<file path="config.mk">
export PLATFORM = asap7
export DESIGN_NAME = data_memory
export DESIGN_NICKNAME = d
export VERILOG_FILES = /design/src/rtl/data_memory_pkg.sv /design/src/rtl/data_mem_lane_mask.sv /design/src/rtl/data_memory.sv
export SDC_FILE = /design/constraint.sdc
export NUM_CORES = 1
export LEC_CHECK = 0
export BUFFER_PORTS_ARGS = -buffer_cell BUFx2_ASAP7_75t_R
export CAP_MARGIN = 40
export CORE_ASPECT_RATIO = 1.1
export CORE_MARGIN = 1.5
export CORE_UTILIZATION = 40
export CORNER = TC
export DETAILED_ROUTE_END_ITERATION = 8
export PLACE_DENSITY = 0.7
export SETUP_SLACK_MARGIN = 5.0
export SLEW_MARGIN = 20
export SYNTH_ARGS = -nofsm -noshare
export SYNTH_HDL_FRONTEND = slang
export SYNTH_HIERARCHICAL = 1
export SYNTH_MINIMUM_KEEP_SIZE = 0
export SYNTH_SLANG_ARGS = --single-unit
</file>
<file path="constraint.sdc">
# times in ps, capacitances in fF
create_clock -name i_clock -period 330 [get_ports i_clock]
set_input_delay 49.5 -clock i_clock [delete_from_list [all_inputs] [get_ports i_clock]]
set_output_delay 49.5 -clock i_clock [all_outputs]
set_load 0.5 [all_outputs]
</file>
<file path="src/rtl/data_memory_pkg.sv">
// data_memory_pkg: size one-hot codes and FSM state encodings shared by the data RAM files.
package data_memory_pkg;
    localparam logic [2:0] SIZE_BYTE = 3'b001;
    localparam logic [2:0] SIZE_HALF = 3'b010;
    localparam logic [2:0] SIZE_WORD = 3'b100;
    typedef enum logic [1:0] {S_IDLE, S_DUMP, S_DONE, S_CLEAR} state_e;
endpackage

</file>
<file path="src/rtl/data_mem_lane_mask.sv">
// data_mem_lane_mask: maps a one-hot access size and byte lane to a lane mask and misaligned flag.
module data_mem_lane_mask
    import data_memory_pkg::*;
(
    input  logic [2:0] i_size,
    input  logic [1:0] i_lane,
    output logic [3:0] o_mask,
    output logic       o_misaligned
);
    assign o_misaligned = (i_size == SIZE_HALF && i_lane[0]) || (i_size == SIZE_WORD && i_lane != 2'b00);
    // An all-zero mask marks a rejected or illegal-size access.
    assign o_mask = o_misaligned          ? 4'b0000 :
                    i_size == SIZE_BYTE   ? 4'b0001 << i_lane :
                    i_size == SIZE_HALF   ? (i_lane[1] ? 4'b1100 : 4'b0011) :
                    i_size == SIZE_WORD   ? 4'b1111 : 4'b0000;
endmodule

</file>
<file path="src/rtl/data_memory.sv">
// data_memory: byte-addressable MEM-stage data RAM with a valid/ready dump port.
// Optional DATA_MEM_CLEAR_ON_RESET_EN zeroes every word after reset release.
module data_memory
    import data_memory_pkg::*;
#(
    parameter int NB_DATA = 32,
    parameter int NB_ADDR = 7
) (
    input  logic               i_clock,
    input  logic               i_reset,
    input  logic               i_enable,
    input  logic               i_mem_read,
    input  logic               i_mem_write,
    input  logic               i_word_en,
    input  logic               i_halfword_en,
    input  logic               i_byte_en,
    input  logic [NB_ADDR-1:0] i_addr,
    input  logic [NB_DATA-1:0] i_write_data,
    output logic [NB_DATA-1:0] o_read_data,
    output logic               o_misaligned,
    input  logic               i_dump_start,
    output logic               o_dump_valid,
    input  logic               i_dump_ready,
    output logic [NB_DATA-1:0] o_dump_data,
    output logic [NB_ADDR-3:0] o_dump_addr,
    output logic               o_dump_done,
    output logic               o_busy
);
    localparam int NB_IDX = NB_ADDR - 2;
    localparam int DEPTH = 2 ** NB_IDX;
    localparam logic [NB_IDX-1:0] LAST = NB_IDX'(DEPTH - 1);
`ifdef DATA_MEM_CLEAR_ON_RESET_EN
    localparam state_e RESET_STATE = S_CLEAR;
`else
    localparam state_e RESET_STATE = S_IDLE;
`endif

    logic [NB_DATA-1:0] mem_q [DEPTH];
    state_e             state_q, state_d;
    logic [NB_IDX-1:0]  idx_q, idx_d, idx_nx;
    logic [NB_DATA-1:0] dump_data_q, dump_data_d;
    logic               valid_q, valid_d, done_q, done_d;
    logic [NB_DATA-1:0] read_data_q, read_data_d;
    logic               mis_q, mis_d;

    logic [2:0]         size;
    logic [1:0]         lane;
    logic [NB_IDX-1:0]  word_idx;
    logic [3:0]         mask;
    logic               mis, access, do_read, do_write, clear_wr;
    logic [4:0]         sh;
    logic [NB_DATA-1:0] rd_word, rd_val;
    logic               wr_en;
    logic [NB_IDX-1:0]  wr_idx;
    logic [3:0]         wr_mask;
    logic [NB_DATA-1:0] wr_data;

    assign size     = {i_word_en, i_halfword_en, i_byte_en};
    assign lane     = i_addr[1:0];
    assign word_idx = i_addr[NB_ADDR-1:2];
    assign sh       = {lane, 3'b000};

    data_mem_lane_mask u_lane_mask (
        .i_size       (size),
        .i_lane       (lane),
        .o_mask       (mask),
        .o_misaligned (mis)
    );

    assign access   = i_enable && (i_mem_read || i_mem_write) && !o_busy;
    assign do_read  = i_enable && i_mem_read && !o_busy && mask != 4'b0000;
    assign do_write = i_enable && i_mem_write && !o_busy && mask != 4'b0000;
    assign rd_word  = mem_q[word_idx] >> sh;
    assign rd_val   = size == SIZE_BYTE ? {24'b0, rd_word[7:0]} :
                      size == SIZE_HALF ? {16'b0, rd_word[15:0]} : rd_word;
`ifdef DATA_MEM_CLEAR_ON_RESET_EN
    assign clear_wr = state_q == S_CLEAR && !i_reset;
`else
    assign clear_wr = 1'b0;
`endif
    assign wr_en   = do_write || clear_wr;
    assign wr_idx  = clear_wr ? idx_q : word_idx;
    assign wr_mask = clear_wr ? 4'b1111 : mask;
    assign wr_data = clear_wr ? '0 : i_write_data << sh;
    assign idx_nx  = idx_q + 1'b1;

    // Storage is not reset; the read port and dump port both see pre-edge contents.
    always_ff @(posedge i_clock) begin
        if (wr_en)
            for (int k = 0; k < 4; k++)
                if (wr_mask[k]) mem_q[wr_idx][8*k +: 8] <= wr_data[8*k +: 8];
    end

    always_comb begin
        state_d     = state_q;
        idx_d       = idx_q;
        dump_data_d = dump_data_q;
        valid_d     = valid_q;
        done_d      = 1'b0;
        read_data_d = do_read ? rd_val : read_data_q;
        mis_d       = access && mis;
        case (state_q)
            S_IDLE: if (i_dump_start) begin
                state_d     = S_DUMP;
                idx_d       = '0;
                dump_data_d = mem_q[0];
                valid_d     = 1'b1;
            end
            S_DUMP: if (i_dump_ready) begin
                if (idx_q == LAST) begin
                    state_d = S_DONE;
                    valid_d = 1'b0;
                    done_d  = 1'b1;
                end else begin
                    idx_d       = idx_nx;
                    dump_data_d = mem_q[idx_nx];
                end
            end
            S_DONE: state_d = S_IDLE;
            default: begin
                idx_d   = idx_nx;
                state_d = idx_q == LAST ? S_IDLE : S_CLEAR;
            end
        endcase
    end

    always_ff @(posedge i_clock) begin
        if (i_reset) begin
            state_q     <= RESET_STATE;
            idx_q       <= '0;
            dump_data_q <= '0;
            valid_q     <= 1'b0;
            done_q      <= 1'b0;
            read_data_q <= '0;
            mis_q       <= 1'b0;
        end else begin
            state_q     <= state_d;
            idx_q       <= idx_d;
            dump_data_q <= dump_data_d;
            valid_q     <= valid_d;
            done_q      <= done_d;
            read_data_q <= read_data_d;
            mis_q       <= mis_d;
        end
    end

    assign o_read_data  = read_data_q;
    assign o_misaligned = mis_q;
    assign o_dump_valid = valid_q;
    assign o_dump_data  = dump_data_q;
    assign o_dump_addr  = idx_q;
    assign o_dump_done  = done_q;
    assign o_busy       = state_q != S_IDLE;
endmodule

</file>
==> qor.txt <==
final hold vios - 0
setup TNS - -1667 ps
Clock Power Share - 38.1%
Total GRT Usage - 12.7%
slew margin rel. - 61.8%
worst hold-check path type - input port to register
r2r worst-path depth - 10
clock net sink count - 1098
logic gate share of total power - 15.6%
Yosys cell types - 36
clk_skew - 13.7 ps
Worst Setup Start Kind - register
flip-flop and latch count after synthesis - 1098
area of the mapped netlist - 918 sq um
hpwl dp - 21200 microns
FILL cells - 10600
vias in the first global route - 62700
syn_nets - 7962
register area share after synthesis - 34.9%
RR Startpoint - o_dump_addr[1]
Hold Path Origin - i_write_data[1]
TritonCTS clock tree - built
TritonCTS buffer count - 59
placed inst area - 968 sq um
Lkg Pwr - 1140 nW
most used cell, CP - BUFx6f
ANT nets after route - 0
Sw Share - 25.1%
drt first pass iters - 6
io pins - 122
DR iter-0 viols - 1994
status - finished, violations left
CP top delay family - simple AND/OR/NAND/NOR gates
n_diodes - 0
Gate Count Post-Synth - 7913
clk buf depth - 3
H-tree depth - 2
shortest period the worst path allows - 387 ps
Crit path required time - 420 ps
clk slew on worst S/H paths - 18 ps
Avg Inst Size Synth - 0.116 sq um
# setup viols final - 40
CP Capture Type - register
Sequential Area - 320 sq um
Ys Warns - 33
worst path bufs/invs - 4
design area - 1030 sq um
WL final - 29200 microns
master of the slowest instance on the critical path - DFFHQNx3
worst skew pair latency - 103 ps
port bufs - 121
RSZ-0062 raised after global routing - true
compound-cell area share of the yosys netlist - 27.2%
DRC Markers - 0
DR vias/cell - 8.76
max_cap viols - 0
max incr delay on CP - 72 ps
Peak VDD IR - 6180 uV
GP Congestion - 0.670
clk root buf - BUFx16f
Adder-Cell Fraction of Synth Area - 0%
hold path depth - 3
largest family of logic cells by synthesized area - simple AND/OR/NAND/NOR gates
first-pass GRT wire length - 40400 microns
worst slew pin tran - 122 ps
DIE AREA - 2590 sq um
WS Path Type - register to register
grt total ovfl - 0
Multi-input gate area - 512 sq um
Async SR Flop Fraction - 0%
post-synthesis simple-gate area fraction - 28.3%
DIE HEIGHT - 53.2 microns
CP Cell Sequence - BUFx6f, BUFx6f, BUFx12f, BUFx6f, NAND2x1, OA211x2, OR3x1, AND3x1, OR3x1, AO32x1
Arr. time, crit path - 477 ps
Std-Cell Rows - 185
sw power - 2.33 mW
Crit. path cell count - 10
Starting Density - 40.3%
Sequential Power Share - 46.3%
Synth Flop Type - DFFHQNx1
xor/xnor share of the synthesized area - 0.122%
Fmax achieved - 2580 MHz
hold slack - 16.2 ps
Power Density - 9050 nW/um^2
vias - 75500
failing checks - negative setup slack
Tcrit/Tclk final - 117%
worst-path fanout max - 10
layout net count - 8159
largest net degree at the start of global routing - 57
DR WL/cell - 3.38 microns
fraction of layout cells with a size suffix above 1 - 28.8%
Synth-to-Final Area Change - 11.7%
Final WS setup - -57.3 ps
Worst Setup SP - o_dump_addr[1]
Die W - 48.7 microns
Int Pwr - 6.96 mW
Max Slew Vio Count - 0
core area - 2280 sq um
-- kinds of logic after synthesis --
group / Yosys count
AOI/OAI and AO/OA: 2451
xor gates and xnor gates: 7
DFF: 1098
buffers and inverters: 1421
and+or+nand+nor: 2936
-- cells in the mapped netlist (13+ instances only) --
cell	n	area, sq um
INVx1	597	26.1
OR4x1	62	6.33
AND3x1	215	18.8
AND4x1	30	3.06
DFFHQNx1	1098	320
NOR2x1	973	85.1
AO221x1	13	1.90
OA21x2	341	34.8
NAND2x1	1208	106
OR3x1	329	28.8
BUFx3	52	4.55
AND2x2	77	6.74
AO21x1	1119	97.9
BUFx2	759	55.3
OR5x1	32	3.73
OA211x2	803	93.7
AO32x1	132	15.4
-- metal layers --
layer  vias up  wire length (microns)  GRT usage [%]
M1       27200                      -              -
M2       41200                   9560           28.5
M5          34                    845           2.31
M3        6531                  13800           25.6
M7           -                     15         0.0614
M4         572                   4860           5.11
M6           4                     90          0.349
-- power by group through the flow --
stage | clock network [mW] | logic (mW) | registers (mW)
6_report | 3.54 | 1.45 | 4.29
5_1_grt | 3.64 | 1.49 | 4.29
2_1_floorplan | 0 | 1.06 | 4.41
4_1_cts | 3.53 | 1.41 | 4.30
3_3_place_gp | 0 | 1.38 | 4.43
3_5_place_dp | 0 | 1.39 | 4.43
-- placed cells by master (no fill, tap or decap), types with 204 or more instances in the layout --
cell type  netlist  routed
INVx1          597     591
NAND2x1       1208    1197
NOR2x1         973     971
OA211x2        803     803
OA21x2         341     341
DFFHQNx1      1098    1095
AO21x1        1119    1117
BUFx3           52     358
BUFx6f           4     358
AND3x1         215     204
OR3x1          329     328
-- flip-flops by register name (all words and copies together) (netlist names) --
register      count
o_dump_data      32
state_q           2
o_dump_valid      1
o_read_data      32
o_dump_addr       5
o_dump_done       1
o_misaligned      1
mem_q          1024
-- final timing paths --
kind | endpoint | slack, ps
max | o_dump_data[16] | -57
min | mem_q[26][1] | 16
max reg2reg | o_dump_data[16] | -57
min reg2reg | mem_q[17][21] | 66
-- area by class of cell --
| type | instances | share of cell area [%] |
|---|---|---|
| clock inverters | 15 | 0.229 |
| inverters | 601 | 2.65 |
| well taps | 463 | 1.32 |
| clock buffers | 92 | 2.98 |
| repair buffers | 956 | 11.6 |
| multi-input cells | 5394 | 50.0 |
| flip-flops and latches | 1098 | 31.2 |
-- metrics by stage --
| stage | worst slack [ps] | power [mW] | util (%) | std cells |
|---|---|---|---|---|
| global route | -60.8 | 9.42 | 45.0 | 8619 |
| floorplan | -0.990 | 5.47 | - | 7913 |
| global placement | -91.9 | 5.80 | 42.5 | 8397 |
| CTS | -47.3 | 9.24 | 44.5 | 8566 |
| detailed placement | -92.9 | 5.81 | 42.5 | 8397 |
| finish | -57.3 | 9.28 | 45.0 | 8619 |
-- tightest hold or removal path: stages --
cell    delay [ps]
BUFx2           18
AND2x2          33
AO21x1          28
-- repair_timing --
| action | 4_1_cts | 5_1_grt |
|---|---|---|
| setup buffers | 33 | 38 |
| hold buffers | 11 | 0 |
| gates resized for setup | 111 | 88 |
| cloned | 18 | 17 |
| setup endpoints to repair | 172 | 165 |
| pin swaps | 16 | 51 |
| hold endpoints to repair | 10 | 0 |
No activity file was read; power rests on OpenSTA's default activity.
